### src/rtl/tft_pkg.sv
// Shared TFT panel definitions: D/C levels, controller command codes, panel
// limits and byte-builder helpers used by the fill engine and init sequencer.
package tft_pkg;

  localparam logic COMM = 1'b0;
  localparam logic DATA = 1'b1;

  localparam logic [7:0] CMD_CASET = 8'h2A;
  localparam logic [7:0] CMD_PASET = 8'h2B;
  localparam logic [7:0] CMD_RAMWR = 8'h2C;

  localparam int unsigned TFT_WIDTH  = 32'd320;
  localparam int unsigned TFT_HEIGHT = 32'd480;
  localparam logic [8:0]  X_MAX      = 9'(TFT_WIDTH - 32'd1);
  localparam logic [8:0]  Y_MAX      = 9'(TFT_HEIGHT - 32'd1);
  localparam logic [3:0]  HDR_LAST   = 4'd10;

  typedef enum logic [1:0] {
    IDLE  = 2'd0,
    HDR   = 2'd1,
    PIX   = 2'd2,
    DRAIN = 2'd3
  } fill_state_e;

  typedef struct packed {
    logic [8:0]  x0;
    logic [8:0]  x1;
    logic [8:0]  y0;
    logic [8:0]  y1;
    logic [17:0] color;
  } rect_t;

  // Window header byte {dc, data} for position idx of the 11-byte sequence.
  function automatic logic [8:0] hdr_byte(input logic [3:0] idx, input rect_t r);
    logic [8:0] b;
    case (idx)
      4'd0:    b = {COMM, CMD_CASET};
      4'd1:    b = {DATA, 7'd0, r.x0[8]};
      4'd2:    b = {DATA, r.x0[7:0]};
      4'd3:    b = {DATA, 7'd0, r.x1[8]};
      4'd4:    b = {DATA, r.x1[7:0]};
      4'd5:    b = {COMM, CMD_PASET};
      4'd6:    b = {DATA, 7'd0, r.y0[8]};
      4'd7:    b = {DATA, r.y0[7:0]};
      4'd8:    b = {DATA, 7'd0, r.y1[8]};
      4'd9:    b = {DATA, r.y1[7:0]};
      4'd10:   b = {COMM, CMD_RAMWR};
      default: b = {COMM, 8'h00};
    endcase
    return b;
  endfunction

  // RGB666 component left-justified in a data byte: comp 0=r, 1=g, 2=b.
  function automatic logic [8:0] pix_byte(input logic [1:0] comp, input logic [17:0] color);
    logic [8:0] b;
    case (comp)
      2'd0:    b = {DATA, color[17:12], 2'b00};
      2'd1:    b = {DATA, color[11:6], 2'b00};
      2'd2:    b = {DATA, color[5:0], 2'b00};
      default: b = {DATA, 8'h00};
    endcase
    return b;
  endfunction

endpackage

### src/rtl/tft_byte_pacer.sv
// Byte send pacing: one-cycle transmit pulses, a mandatory idle cycle after
// each pulse, and no pulse while the byte transmitter reports busy.
module tft_byte_pacer (
  input  logic       clk,
  input  logic       rst,
  input  logic       req,
  input  logic       dc,
  input  logic [7:0] data,
  input  logic       tft_busy,
  output logic       ack,
  output logic       line_idle,
  output logic       tft_transmit,
  output logic       tft_dc,
  output logic [7:0] tft_data
);

  logic       pulse_r;
  logic       dc_r;
  logic [7:0] data_r;

  assign line_idle    = ~tft_busy & ~pulse_r;
  assign ack          = req & line_idle;
  assign tft_transmit = pulse_r;
  assign tft_dc       = dc_r;
  assign tft_data     = data_r;

  // Pulse and byte register; dc/data only change alongside a new pulse.
  always_ff @(posedge clk or posedge rst) begin
    if (rst) begin
      pulse_r <= 1'b0;
      dc_r    <= 1'b0;
      data_r  <= 8'h00;
    end else begin
      pulse_r <= ack;
      if (ack) begin
        dc_r   <= dc;
        data_r <= data;
      end
    end
  end

endmodule

### src/rtl/tft_rect_fill.sv
// Rectangle fill engine: validates bounds, sends the CASET/PASET/RAMWR window
// header and then N RGB666 pixels, one byte at a time through the pacer.
module tft_rect_fill
  import tft_pkg::*;
(
  input  logic        clk,
  input  logic        rst,
  input  logic        init_done,
  input  logic        start,
  input  logic [8:0]  x0,
  input  logic [8:0]  x1,
  input  logic [8:0]  y0,
  input  logic [8:0]  y1,
  input  logic [17:0] color,
  input  logic        abort,
  input  logic        tft_busy,
  output logic        tft_transmit,
  output logic        tft_dc,
  output logic [7:0]  tft_data,
  output logic        busy,
  output logic        done,
  output logic        err
);

  fill_state_e state_r, next_state_s;
  rect_t       rect_r, rect_in_s;
  logic [3:0]  hdr_idx_r;
  logic [1:0]  comp_r;
  logic [17:0] pix_left_r;
  logic        aborted_r, busy_r, done_r, err_r;

  logic        req_s, ack_s, line_idle_s, accept_s, reject_s, bad_s, last_pix_byte_s;
  logic [8:0]  byte_s, w_s, h_s;
  logic [17:0] pix_total_s;

  assign rect_in_s       = '{x0: x0, x1: x1, y0: y0, y1: y1, color: color};
  assign bad_s           = (x0 > x1) | (y0 > y1) | (x1 > X_MAX) | (y1 > Y_MAX);
  assign w_s             = x1 - x0 + 9'd1;
  assign h_s             = y1 - y0 + 9'd1;
  assign pix_total_s     = 18'(w_s) * 18'(h_s);
  assign last_pix_byte_s = (comp_r == 2'd2) && (pix_left_r == 18'd1);
  // Abort gates the request so an abort always beats an eligible pulse.
  assign req_s           = ((state_r == HDR) || (state_r == PIX)) && !abort;

  assign busy = busy_r;
  assign done = done_r;
  assign err  = err_r;

  // Byte currently offered to the pacer.
  always_comb begin
    byte_s = {COMM, 8'h00};
    if (state_r == PIX) begin
      byte_s = pix_byte(comp_r, rect_r.color);
    end else begin
      byte_s = hdr_byte(hdr_idx_r, rect_r);
    end
  end

  // Next-state and start acceptance/rejection decode.
  always_comb begin
    next_state_s = state_r;
    accept_s     = 1'b0;
    reject_s     = 1'b0;
    case (state_r)
      IDLE: begin
        if (start && init_done) begin
          if (bad_s) begin
            reject_s     = 1'b1;
            next_state_s = IDLE;
          end else begin
            accept_s     = 1'b1;
            next_state_s = HDR;
          end
        end else begin
          next_state_s = IDLE;
        end
      end
      HDR: begin
        if (abort) begin
          next_state_s = DRAIN;
        end else if (ack_s && (hdr_idx_r == HDR_LAST)) begin
          next_state_s = PIX;
        end else begin
          next_state_s = HDR;
        end
      end
      PIX: begin
        if (abort) begin
          next_state_s = DRAIN;
        end else if (ack_s && last_pix_byte_s) begin
          next_state_s = DRAIN;
        end else begin
          next_state_s = PIX;
        end
      end
      DRAIN: begin
        if (line_idle_s) begin
          next_state_s = IDLE;
        end else begin
          next_state_s = DRAIN;
        end
      end
      default: next_state_s = IDLE;
    endcase
  end

  // State register.
  always_ff @(posedge clk or posedge rst) begin
    if (rst) begin
      state_r <= IDLE;
    end else begin
      state_r <= next_state_s;
    end
  end

  // Latched parameters, byte/pixel counters and status pulses.
  always_ff @(posedge clk or posedge rst) begin
    if (rst) begin
      rect_r     <= '0;
      hdr_idx_r  <= 4'd0;
      comp_r     <= 2'd0;
      pix_left_r <= 18'd0;
      aborted_r  <= 1'b0;
      busy_r     <= 1'b0;
      done_r     <= 1'b0;
      err_r      <= 1'b0;
    end else begin
      err_r  <= reject_s;
      done_r <= (state_r == DRAIN) && line_idle_s && !aborted_r;
      busy_r <= (next_state_s != IDLE);
      if (accept_s) begin
        rect_r     <= rect_in_s;
        hdr_idx_r  <= 4'd0;
        comp_r     <= 2'd0;
        pix_left_r <= pix_total_s;
        aborted_r  <= 1'b0;
      end else if (ack_s && (state_r == HDR)) begin
        hdr_idx_r <= hdr_idx_r + 4'd1;
      end else if (ack_s && (state_r == PIX)) begin
        if (comp_r == 2'd2) begin
          comp_r     <= 2'd0;
          pix_left_r <= pix_left_r - 18'd1;
        end else begin
          comp_r <= comp_r + 2'd1;
        end
      end else if (abort && ((state_r == HDR) || (state_r == PIX))) begin
        aborted_r <= 1'b1;
      end
    end
  end

  tft_byte_pacer u_pacer (
    .clk          (clk),
    .rst          (rst),
    .req          (req_s),
    .dc           (byte_s[8]),
    .data         (byte_s[7:0]),
    .tft_busy     (tft_busy),
    .ack          (ack_s),
    .line_idle    (line_idle_s),
    .tft_transmit (tft_transmit),
    .tft_dc       (tft_dc),
    .tft_data     (tft_data)
  );

endmodule
### config.mk
export PLATFORM = ihp-sg13g2
export DESIGN_NAME = tft_rect_fill
export DESIGN_NICKNAME = d
export VERILOG_FILES = /design/src/rtl/tft_pkg.sv /design/src/rtl/tft_byte_pacer.sv /design/src/rtl/tft_rect_fill.sv
export SDC_FILE = /design/constraint.sdc
export NUM_CORES = 1
export LEC_CHECK = 0
export BUFFER_PORTS_ARGS = -buffer_cell sg13g2_buf_2
export CORE_UTILIZATION = 54
export CTS_CLUSTER_DIAMETER = 40
export DETAILED_ROUTE_END_ITERATION = 10
export PLACE_DENSITY = 0.82
export SETUP_SLACK_MARGIN = 0.1
export SLEW_MARGIN = 20
export SYNTH_ARGS = -nofsm -noshare
export SYNTH_HDL_FRONTEND = slang
export SYNTH_SLANG_ARGS = --single-unit
### constraint.sdc
create_clock -name clk -period 4.5 [get_ports clk]
set_input_delay 0.675 -clock clk [delete_from_list [all_inputs] [get_ports clk]]
set_output_delay 0.675 -clock clk [all_outputs]
set_load 0.01 [all_outputs]
* After elaboration in Yosys (flattened, before gate mapping)
Index checks and enable logic that the tools add are counted.
** Word-level totals
- Register bits after elaboration :: 94
- Latch bits :: 0
- Memory bits (writable) :: 0
- Memory bits (read-only) :: 0
- Bits of input ports :: 60
- Output and inout bits :: 13
- Memories kept :: 0
** Cells by class
- $add $sub $neg :: 7
- Multipliers :: 1
- Div/mod/pow operators :: 0
- Order comparisons :: 4
- Equal/unequal tests :: 18
- Shift-type cells :: 0
- Muxes and demuxes :: 31
- Bitwise gates (word level) :: 7
- Reduce and logical (&&, ||, !) cells :: 24
** Operators with widths (number)
- case mux 9 bit (11 select lines) :: 1
- 2-to-1 mux 18 bit :: 4
- case mux 8 bit (3 select lines) :: 1
- adder 9 x 1 -> 9 bit (second input constant) :: 2
- == test 18 x 1 -> 1 bit (second input constant) :: 1
- greater-than comparator 9 bit :: 2
- greater-than comparator 9 bit (second input constant) :: 2
- multiplier 9 x 9 -> 18 bit :: 1
- subtractor 18 x 1 -> 18 bit (second input constant) :: 1
- subtractor 9 bit :: 2
- == test 4 x 3 -> 1 bit (second input constant) :: 4
- 2-to-1 mux 2 bit :: 8
- 2-to-1 mux 1 bit :: 13
- == test 4 bit (second input constant) :: 3
- logical AND 1 bit :: 10
- nonzero test 2 bit :: 5
- 2-to-1 mux 9 bit :: 1
- == test 4 x 2 -> 1 bit (second input constant) :: 2
- 2-to-1 mux 4 bit :: 2
- case mux 2 bit (4 select lines) :: 1
- == test 2 bit (second input constant) :: 3
- AND reduction 3 bit :: 2
- adder 4 x 1 -> 4 bit (second input constant) :: 1
- == test 2 x 1 -> 1 bit (second input constant) :: 2
- other kinds (11) :: 18

* Logic depth before layout (Yosys ltp)
Gate-level depths: netlist of the first run.
- Word-level depth :: 9
- Depth in mapped cells :: 30
- Mapped depth without buffers :: 23

* Hierarchy
From an unflattened synthesis of the first run, not the netlist that was laid out.
** Second synthesis, totals
- Cells, all modules :: 1445
- Area, all modules :: 18606.5 µm²
** Modules (own cells, without submodules)
- tft_rect_fill :: instances 1, cells an instance 1421, area each 17897.1 µm², seq. area each 4115.1 µm²
- tft_byte_pacer :: instances 1, cells an instance 24, area each 709.4 µm², seq. area each 489.9 µm²

* Worst setup path after synthesis of the first run
Ideal clock, no wire load.
- Path type :: input port to flip-flop
- From :: input port x1[1]
- To :: register pix_left_r[15]
- Library setup time :: 129 ps
- Arrival :: 4274 ps
- Slack :: 97 ps
- Stages on the path :: 27
- Path buffers :: 4
- Path through :: buf_4 -> nor2b_1 -> buf_2 -> a22oi_1 -> buf_1 -> a21o_1 -> buf_1 -> or2_1 -> a221oi_1 -> nand3_1 -> xor2_1 -> xnor2_1 -> xor2_1 -> xnor2_1 -> xnor2_1 -> xnor2_1 -> nor2_1 -> o21ai_1 -> o21ai_1 -> a221oi_1 -> a21o_2 -> nand3_1 -> a221oi_1 -> mux2_1 -> a21oi_1 -> xnor2_1 -> a21oi_1
** On the way
- Word-level cells in the longest chain between the ends :: 9
** RTL lines
- from (decl) :: line tft_rect_fill.sv:11 : input logic [8:0] x1,
- parallel branches: the longest is 9 deep, another holds multiplier 9 x 9 -> 18 bit
- to (signal assigned) :: line tft_rect_fill.sv:135 : pix_left_r <= pix_total_s;
- to (signal assigned) :: line tft_rect_fill.sv:142 : pix_left_r <= pix_left_r - 18'd1;
- to (decl) :: line tft_rect_fill.sv:29 : logic [17:0] pix_left_r;
Parallel ways; which one is timed is not known.
A chain may end at the register's enable or synchronous reset.

* Worst setup path in the final report of the first run
- From :: input port y1[1]
- To :: register pix_left_r[17]
** On the way
- Word-level cells in the longest chain between the ends :: 9
** RTL lines
- from (decl) :: line tft_rect_fill.sv:13 : input logic [8:0] y1,
- parallel branches: the longest is 9 deep, another holds multiplier 9 x 9 -> 18 bit
Parallel ways; which one is timed is not known.

==> results of run 1 <==
## cells in the final DEF (no fill, tap or decap), drive strengths merged, types with 21 or more instances in the layout
cell type,instances
nor4,21
dfrbpq,94
a221oi,30
a21o,33
nor2b,38
nor2,141
nand2,125
and2,34
mux2,64
xnor2,122
buf,360
inv,49
a22oi,45
o21ai,137
nor3,35
nand2b,46
a21oi,94
nand3,33
xor2,48
or2,27
## final timing paths
| check | to |
|---|---|
| max | pix_left_r[17] |
| min | done |
| max reg2reg | pix_left_r[17] |
| min reg2reg | done |
| max in group asynchronous | u_pacer.tft_data[1] |
| min in group asynchronous | busy |
## per-stage QoR
step                setup WS [ps]  setup TNS, ps  std cells  power, mW
finish                        180              0       1619       5.94
global placement             62.1              0       1542       4.88
floorplan                     102              0       1351       4.05
global route                 -118           -283       1619       6.38
detailed placement          -77.1           -187       1542       4.97
CTS                           199              0       1561       5.79
## repair_timing
item | in CTS | in global routing
setup buffers | 0 | 58
endpoints found under the setup margin | 0 | 4
gates resized for setup | 0 | 55
## where the power goes
part           internal [mW]  switching [mW]
clock                  0.533           0.248
combinational           1.59            1.92
sequential              1.51           0.126
## final cells by class
type	instances	area [µm²]
clock buffer	17	749
multi-input combinational	1116	12000
timing repair buffer	343	2770
fill	1625	11500
inverter	47	256
clock inverter	2	10.9
sequential	94	4600
## layer usage
layer | share of wire, % | GRT usage (%) | wire length [µm] | up-vias
Metal5 | 0.22 | 0 | 86 | -
Metal2 | 51 | 28.8 | 20400 | 4956
Metal3 | 42 | 16.3 | 16600 | 498
Metal4 | 6.9 | 0.250 | 2760 | 16
Metal1 | - | - | - | 5264
## cell families (layout without fill, tap and decap cells)
family,count (synthesis),count (layout)
xor+xnor,170,170
flops,94,94
compound gates,339,339
simple gates,543,543
buf+inv,141,409
mux,64,64
## state kept, by name (all words and copies together) (netlist names)
register              cells
aborted_r                 1
busy                      1
comp_r                    2
done                      1
err                       1
hdr_idx_r                 4
pix_left_r               18
rect_r                   54
state_r                   2
u_pacer.tft_data          8
u_pacer.tft_dc            1
u_pacer.tft_transmit      1
## critical path, delay by kind of cell
family	cells	cell delay, ps
buffers and inverters	10	1080
multiplexers	1	110
XOR/XNOR	6	750
AO/OA/AOI/OAI	8	1110
AND/OR/NAND/NOR	8	780
## cells in the mapped netlist, types with 20 or more instances
cell type	n
xor2_1	48
and2_1	34
nand2b_1	46
a21o_1	32
nand2_1	123
a21oi_1	94
a22oi_1	45
nor3_1	34
a221oi_1	30
mux2_1	64
dfrbpq_1	94
buf_1	74
or2_1	27
nand3_1	33
nor2_1	139
nor4_1	20
o21ai_1	137
inv_1	47
xnor2_1	122
nor2b_1	38
==> impl_metrics.env, run 1 <==
export IMPL_outcome="finished, violations left"
export IMPL_violations="fanout limit"
export IMPL_drive_gt1_share_pct=10.5
export IMPL_die_x_um=214
export IMPL_drv_fanout=1
export IMPL_cts_tree="built"
export IMPL_wl_mm=39.8
export IMPL_wl_per_cell_um=24.6
export IMPL_p_per_area_nw_per_um2=292
export IMPL_fin_skew_ps=7.91
export IMPL_drt_first_iter_violations=933
export IMPL_drcViolationCount=0
export IMPL_whs_path_depth=1
export IMPL_worstHoldStart="aborted_r"
export IMPL_required_ps=4670
export IMPL_cp_common_cell="xnor2_1"
export IMPL_synth_seq_area_share_pct=26.5
export IMPL_maxCapViolCount=0
export IMPL_slowest_delay_ps=250
export IMPL_fmax_ghz=0.231
export IMPL_worstMarginPinSlew_ps=474
export IMPL_cp_end_kind="flop"
export IMPL_drv_slew=0
export IMPL_ctsHoldBuffers=0
export IMPL_pin_count=73
export IMPL_timing_slew_headroom_pct=81.1
export IMPL_synthXorXnorAreaFrac_pct=14.2
export IMPL_cts_root_buf="buf_8"
export IMPL_synth_nets=1411
export IMPL_fp_row_count=47
export IMPL_worst_path_max_delay_cell="or3_2"
export IMPL_gp_congestion=0.497
export IMPL_r2r_cells=11
export IMPL_start_util_pct=54.6
export IMPL_finalNetCount=1679
export IMPL_track_usage_pct=11.0
export IMPL_rsz0062_at_grt="yes"
export IMPL_start_kind="primary input"
export IMPL_placed_area_um2=18800
export IMPL_syn_area_um2=17400
export IMPL_synth_area_mux_share_pct=6.69
export IMPL_ir_worst_vdd_v=0.0199
export IMPL_ys_warn_count=1
export IMPL_final_area_um2=20400
export IMPL_synth_compound_area_share_pct=19.8
export IMPL_dp_hpwl_mm=30.7
export IMPL_taps=0
export IMPL_utilization_pct=64.0
export IMPL_fin_crit_sh_pct=96.0
export IMPL_holdWs_ps=252
export IMPL_grt_max_degree=17
export IMPL_io_buffers=72
export IMPL_synthCells=1351
export IMPL_reg2reg_slack_ps=2230
export IMPL_yosysTopAreaCell="dfrbpq_1"
export IMPL_startpoint="y1[1]"
export IMPL_dominantRegCellSynth="dfrbpq_1"
export IMPL_grt_pass1_wl_mm=60.6
export IMPL_cts_buffers=17
export IMPL_vias=10734
export IMPL_vias_per_cell=6.63
export IMPL_ys_types=34
export IMPL_synthTopCellsByArea="dfrbpq_1, xnor2_1, o21ai_1"
export IMPL_first_global_vias=9591
export IMPL_die_y_um=214
export IMPL_clk_latency_ps=300
export IMPL_core_um2=31800
export IMPL_n_antenna_cell=0
export IMPL_synth_simple_area_share_pct=26.9
export IMPL_antenna_found_initial=0
export IMPL_p_leak_nw=845
export IMPL_hold_violations=0
export IMPL_synth_top_area_share_pct=26.5
export IMPL_critPathKind="in -> reg"
export IMPL_synth_comb_area_leader="simple AND/OR/NAND/NOR gates"
export IMPL_clock_tree_buffer_depth=2
export IMPL_globalRouteOverflowTotal=0
export IMPL_min_path_type="reg -> reg"
export IMPL_ys_ff_latch=94
export IMPL_h_tree_depth=4
export IMPL_synth_area_per_cell_um2=12.9
export IMPL_fp_dieArea_um2=45900
export IMPL_cp_max_fo=6
export IMPL_ant_nets=0
export IMPL_fin_crit_ps=4320
export IMPL_setup_violations_final=0
export IMPL_clk_pin_slew_worst_paths_ps=30
export IMPL_clock_sinks=94
export IMPL_r2r_start="comp_r[1]"
export IMPL_worst_endpoint_arrival_ps=4490
export IMPL_dr_pass1_iters=5
export IMPL_area_growth_pct=17.2
Power figures use the tool's default switching activity.
==> inputs of run 2 (changes only) <==
==> constraint.sdc (replaced) <==
create_clock -name clk -period 3.5 [get_ports clk]
set_input_delay 0.525 -clock clk [delete_from_list [all_inputs] [get_ports clk]]
set_output_delay 0.525 -clock clk [all_outputs]
set_load 0.01 [all_outputs]
==> impl_metrics.env, run 2 (synthesis results as in run 1) <==
export IMPL_drive_gt1_share_pct=12.6
export IMPL_gr_max_usage_layer="Metal2"
export IMPL_multiInputGateArea_um2=12000
export IMPL_use_metal4_pct=2.43
export IMPL_required_ps=3680
export IMPL_fin_cells=2012
export IMPL_dp_hpwl_mm=35.4
export IMPL_drv_slew=0
export IMPL_timing_slew_headroom_pct=80.7
export IMPL_final_cell_mix="buf_1, buf_2, o21ai_1"
export IMPL_drt_first_iter_violations=1351
export IMPL_globalRouteOverflowTotal=0
export IMPL_vias=12920
export IMPL_drv_fanout=1
export IMPL_cp_max_fo=6
export IMPL_min_path_type="reg -> reg"
export IMPL_p_per_area_nw_per_um2=410
export IMPL_taps=0
export IMPL_dpl_cell_count=1844
export IMPL_cts_root_buf="buf_8"
export IMPL_total_power_mw=9.68
export IMPL_wl_per_cell_um=25.4
export IMPL_fin_crit_ps=4440
export IMPL_core_um2=31800
export IMPL_h_tree_depth=4
export IMPL_dr_pass1_iters=5
export IMPL_fin_skew_ps=6.91
export IMPL_p_int_mw=5.79
export IMPL_cts_buffers=17
export IMPL_cts_tree="built"
export IMPL_clk_latency_ps=300
export IMPL_die_x_um=214
export IMPL_placed_area_um2=21200
export IMPL_p_sw_mw=3.89
export IMPL_fin_crit_sh_pct=127
export IMPL_antenna_found_initial=0
export IMPL_metal3_usage_pct=18.1
export IMPL_n_antenna_cell=0
export IMPL_nFillCells=1354
export IMPL_io_buffers=72
export IMPL_dr_wl_metal3_mm=18.9
export IMPL_pwr_share_seq_pct=21.9
export IMPL_drcViolationCount=0
export IMPL_final_area_um2=23600
export IMPL_ctsHoldBuffers=0
export IMPL_ant_nets=0
export IMPL_die_y_um=214
export IMPL_worst_slack_ps=-938
export IMPL_utilization_pct=74.3
export IMPL_fmax_ghz=0.225
export IMPL_violations="fanout limit, setup timing"
export IMPL_largest_register_ffs=54
export IMPL_worst_endpoint_arrival_ps=4610
export IMPL_critPathKind="in -> reg"
export IMPL_hold_violations=0
export IMPL_p_comb_share_pct=67.8
export IMPL_clock_sinks=94
export IMPL_metal4_length_mm=7.39
export IMPL_vias_per_cell=6.42
export IMPL_cp_common_cell="buf_1"
export IMPL_area_growth_pct=36.1
export IMPL_drt_metal2_wl_mm=24.7
export IMPL_fp_dieArea_um2=45900
export IMPL_clock_tree_buffer_depth=2
export IMPL_fp_row_count=47
export IMPL_cp_end_kind="flop"
export IMPL_holdWs_ps=268
export IMPL_outcome="finished, violations left"
export IMPL_start_kind="primary input"
export IMPL_track_usage_pct=13.9
export IMPL_grt_pass1_wl_mm=75.6
export IMPL_start_util_pct=54.6
export IMPL_finalNetCount=2072
export IMPL_slowest_delay_ps=160
export IMPL_maxCapViolCount=0
export IMPL_swShare_pct=40.2
export IMPL_worst_path_max_delay_cell="and2_2"
export IMPL_setup_violations_final=11
export IMPL_grt_util_metal2_pct=37.3
export IMPL_worstMarginPinSlew_ps=483
export IMPL_first_global_vias=11613
export IMPL_seqCellArea_um2=4600
export IMPL_rsz0062_at_grt="yes"
export IMPL_top_register="rect_r"
export IMPL_ir_worst_vdd_v=0.0137
export IMPL_clk_pin_slew_worst_paths_ps=30
export IMPL_layout_commonest_cell="buf_1"
export IMPL_p_leak_nw=700
export IMPL_gp_congestion=0.501
export IMPL_pin_count=73
export IMPL_clkPwrFrac_pct=10.4
export IMPL_grt_max_degree=17
export IMPL_wl_mm=51.0
-- run 2: cell count changes in the layout (fill, tap and decap cells not counted), sizes merged --
cell / delta
buf: +393
-- run 2: cell type report --
type                       count  share of cell area, %
clock inverter                 2                 0.0461
multi-input combinational   1116                   50.9
inverter                      47                   1.08
sequential                    94                   19.5
clock buffer                  17                   3.17
timing repair buffer         736                   25.3
-- run 2: timing repair --
item | 4_1_cts | 5_1_grt
gates cloned | 0 | 0
pin swaps | 72 | 75
setup buffers | 108 | 41
setup endpoints to repair | 7 | 12
gates resized for setup | 49 | 55
-- run 2: worst paths after layout --
| kind | startpoint | to | slack (ps) | cells after the start |
|---|---|---|---|---|
| max reg2reg | comp_r[1] | pix_left_r[17] | 1180 | 11 |
| min in group asynchronous | rst | comp_r[0] | 520 | 2 |
| min reg2reg | aborted_r | done | 270 | 1 |
| min | aborted_r | done | 270 | 1 |
| max in group asynchronous | rst | rect_r[0] | 2040 | 6 |
| max | x1[0] | pix_left_r[7] | -940 | 43 |
-- run 2: per-layer routing --
metal / vias to the layer above / part of all wire [%]
Metal4: 10 / 14
Metal3: 1070 / 37
Metal1: 6056 / -
Metal5: - / 0.029
Metal2: 5784 / 48
-- run 2: through the flow --
step	worst slack, ps	setup TNS [ps]
CTS	-488	-3110
detailed placement	-930	-4880
global placement	-765	-3680
finish	-938	-7350
global route	-1130	-9820
floorplan	-651	-2370
-- run 2: power groups by stage --
| stage | combinational (mW) | clock [mW] | sequential (mW) |
|---|---|---|---|
| after global placement | 4.61 | 0 | 2.10 |
| after detailed placement | 4.81 | 0 | 2.12 |
| after floorplan | 3.17 | 0 | 2.06 |
| final | 6.56 | 1.01 | 2.12 |
| after CTS | 5.66 | 1.01 | 2.11 |
| after global routing | 7.05 | 1.05 | 2.14 |
-- run 2: worst max-delay path, delay by kind of cell --
kind            cells  cell delay (ps)
simple gates        7              800
xor+xnor            5              590
buf+inv            27             2200
compound gates      4              490
==> inputs of run 3 (changes only) <==
--- a/config.mk
+++ b/config.mk
@@ -5,11 +5,12 @@
 export SDC_FILE = /design/constraint.sdc
 export NUM_CORES = 1
 export LEC_CHECK = 0
+export ABC_AREA = 1
 export BUFFER_PORTS_ARGS = -buffer_cell sg13g2_buf_2
 export CORE_UTILIZATION = 54
 export CTS_CLUSTER_DIAMETER = 40
 export DETAILED_ROUTE_END_ITERATION = 10
-export PLACE_DENSITY = 0.82
+export PLACE_DENSITY = 0.83
 export SETUP_SLACK_MARGIN = 0.1
 export SLEW_MARGIN = 20
 export SYNTH_ARGS = -nofsm -noshare
==> impl_metrics.env, run 3 <==
export IMPL_fmax_ghz=0.270
export IMPL_fp_row_count=42
export IMPL_antenna_found_initial=0
export IMPL_ctsHoldBuffers=0
export IMPL_p_comb_share_pct=65.0
export IMPL_r2r_end="pix_left_r[17]"
export IMPL_n_antenna_cell=0
export IMPL_dp_hpwl_mm=26.9
export IMPL_worstHoldStart="aborted_r"
export IMPL_cp_common_cell="nand2_2"
export IMPL_grt_max_degree=17
export IMPL_clkPwrFrac_pct=10.9
export IMPL_r2r_cells=18
export IMPL_synth_nets=1243
export IMPL_drive_gt1_share_pct=15.7
export IMPL_p_int_mw=5.62
export IMPL_pwr_share_seq_pct=24.1
export IMPL_required_ps=3680
export IMPL_p_per_area_nw_per_um2=473
export IMPL_ys_types=33
export IMPL_fin_skew_ps=7.03
export IMPL_worst_path_max_delay_cell="a21o_1"
export IMPL_cts_root_buf="buf_8"
export IMPL_core_um2=25900
export IMPL_clk_latency_ps=300
export IMPL_globalRouteOverflowTotal=0
export IMPL_final_cell_mix="buf_1, nand2_1, inv_1"
export IMPL_ir_worst_vdd_v=0.0248
export IMPL_ant_nets=0
export IMPL_cp_end_kind="flop"
export IMPL_rsz0062_at_grt="yes"
export IMPL_nFillCells=1055
export IMPL_wl_mm=40.1
export IMPL_r2r_start="pix_left_r[1]"
export IMPL_vias=10286
export IMPL_layout_commonest_cell="buf_1"
export IMPL_reg2reg_slack_ps=1190
export IMPL_swShare_pct=39.4
export IMPL_clock_tree_buffer_depth=2
export IMPL_setup_violations_final=9
export IMPL_maxCapViolCount=0
export IMPL_synth_area_per_cell_um2=12.2
export IMPL_timing_slew_headroom_pct=83.5
export IMPL_wl_per_cell_um=23.5
export IMPL_first_global_vias=9327
export IMPL_synthTopCellsByArea="dfrbpq_1, nand2_1, xnor2_1"
export IMPL_finalNetCount=1765
export IMPL_min_to="done"
export IMPL_drcViolationCount=0
export IMPL_synth_top_area_share_pct=31.9
export IMPL_hold_violations=0
export IMPL_track_usage_pct=12.6
export IMPL_violations="fanout limit, setup timing"
export IMPL_ys_ff_latch=94
export IMPL_largest_register_ffs=54
export IMPL_synth_seq_area_share_pct=31.9
export IMPL_io_buffers=72
export IMPL_grt_pass1_wl_mm=59.2
export IMPL_drt_first_iter_violations=1023
export IMPL_worst_slack_ps=-206
export IMPL_cts_buffers=17
export IMPL_drv_slew=0
export IMPL_syn_area_um2=14400
export IMPL_critPathKind="in -> reg"
export IMPL_cts_tree="built"
export IMPL_seqCellArea_um2=4600
export IMPL_ys_warn_count=1
export IMPL_clk_pin_slew_worst_paths_ps=30
export IMPL_utilization_pct=75.8
export IMPL_die_y_um=199
export IMPL_start_kind="primary input"
export IMPL_synth_most_common_cell="nand2_1"
export IMPL_whs_path_depth=1
export IMPL_total_power_mw=9.29
export IMPL_pin_count=73
export IMPL_min_path_type="reg -> reg"
export IMPL_taps=0
export IMPL_yosysTopAreaCell="dfrbpq_1"
export IMPL_worst_endpoint_arrival_ps=3890
export IMPL_start_util_pct=55.7
export IMPL_synthCells=1183
export IMPL_h_tree_depth=4
export IMPL_p_sw_mw=3.66
export IMPL_area_growth_pct=36.0
export IMPL_p_leak_nw=559
export IMPL_fin_crit_sh_pct=106
export IMPL_cp_max_fo=4
export IMPL_worstMarginPinSlew_ps=415
export IMPL_die_x_um=199
export IMPL_slowest_delay_ps=180
export IMPL_dr_pass1_iters=5
export IMPL_fin_crit_ps=3710
export IMPL_dominantRegCellSynth="dfrbpq_1"
export IMPL_drv_fanout=1
export IMPL_multiInputGateArea_um2=9030
export IMPL_outcome="finished, violations left"
export IMPL_vias_per_cell=6.03
export IMPL_gp_congestion=0.504
export IMPL_fp_dieArea_um2=39400
export IMPL_synth_commonest_cells="nand2_1, inv_1, nor2_1, dfrbpq_1, xnor2_1"
export IMPL_top_register="rect_r"
export IMPL_clock_sinks=94
## run 3: cell count changes after synthesis, sizes merged, moves of 20 or more
cell | before | now
and2 | 34 | 14
a21o | 33 | 5
xnor2 | 122 | 91
o21ai | 137 | 86
nand3 | 33 | 70
a21oi | 94 | 59
buf | 94 | 24
nor3 | 35 | 15
a221oi | 30 | 5
mux2 | 64 | 21
inv | 47 | 156
nand2 | 125 | 234
## run 3: worst max path at each step
| stage | startpoint | to | depth (start not counted) |
|---|---|---|---|
| global route | x1[2] | pix_left_r[17] | 32 |
| finish | y1[3] | pix_left_r[17] | 38 |
| detailed placement | y1[2] | pix_left_r[16] | 38 |
| floorplan | x1[2] | pix_left_r[17] | 29 |
| global placement | x0[1] | pix_left_r[17] | 38 |
| CTS | y0[2] | pix_left_r[16] | 39 |
## run 3: power by group through the flow
| stage | combinational (mW) | sequential, mW | clock [mW] |
|---|---|---|---|
| final | 6.04 | 2.24 | 1.01 |
| after global routing | 6.61 | 2.26 | 1.06 |
| after CTS | 5.39 | 2.22 | 1.02 |
| after detailed placement | 4.47 | 2.23 | 0 |
| after global placement | 4.29 | 2.21 | 0 |
| after floorplan | 3.06 | 2.18 | 0 |
## run 3: cell families (layout without fill, tap and decap cells)
logic type / after synthesis / in the layout / share of synthesized area [%]
and+or+nand+nor: 568 / 568 / 32.2
AOI/OAI and AO/OA: 188 / 188 / 12.6
xor gates and xnor gates: 132 / 132 / 13.3
muxes: 21 / 21 / 2.64
DFF: 94 / 94 / 31.9
buffers and inverters: 180 / 702 / 7.41
## run 3: metal layers
layer	vias up	GRT usage [%]	wire, µm
Metal5	-	0	189
Metal4	18	1.08	4780
Metal1	4896	-	-
Metal3	752	18.0	15300
Metal2	4620	33.3	19900
## run 3: worst max-delay path, delay by kind of cell
kind                   cells  cell delay [ps]
AND/OR/NAND/NOR           24             1830
AO/OA/AOI/OAI              6              810
buffers and inverters      6              470
XOR/XNOR                   2              270
## run 3: through the flow
stage / instance area (µm²) / setup WS (ps) / std cells / hold WS [ps] / TNS (ps)
global placement: 17300 / -197 / 1554 / 249 / -672
global route: 19600 / -526 / 1705 / 269 / -5840
floorplan: 14500 / 44.7 / 1183 / 239 / 0
detailed placement: 17300 / -363 / 1554 / 253 / -1600
finish: 19600 / -206 / 1705 / 265 / -1290
CTS: 19200 / 85.1 / 1684 / 268 / 0
## run 3: area by class of cell
class	instances	area share, %
clock buffers	17	3.82
clock inverters	2	0.0554
inverters	156	4.59
multi-input cells	909	46.0
flip-flops and latches	94	23.5
repair buffers	527	22.1
## run 3: timing repair
item | CTS | global route
endpoints found under the hold margin | 0 | 0
pin swaps | 52 | 72
resized for setup | 54 | 78
setup buffers | 111 | 21
endpoints found under the setup margin | 5 | 81
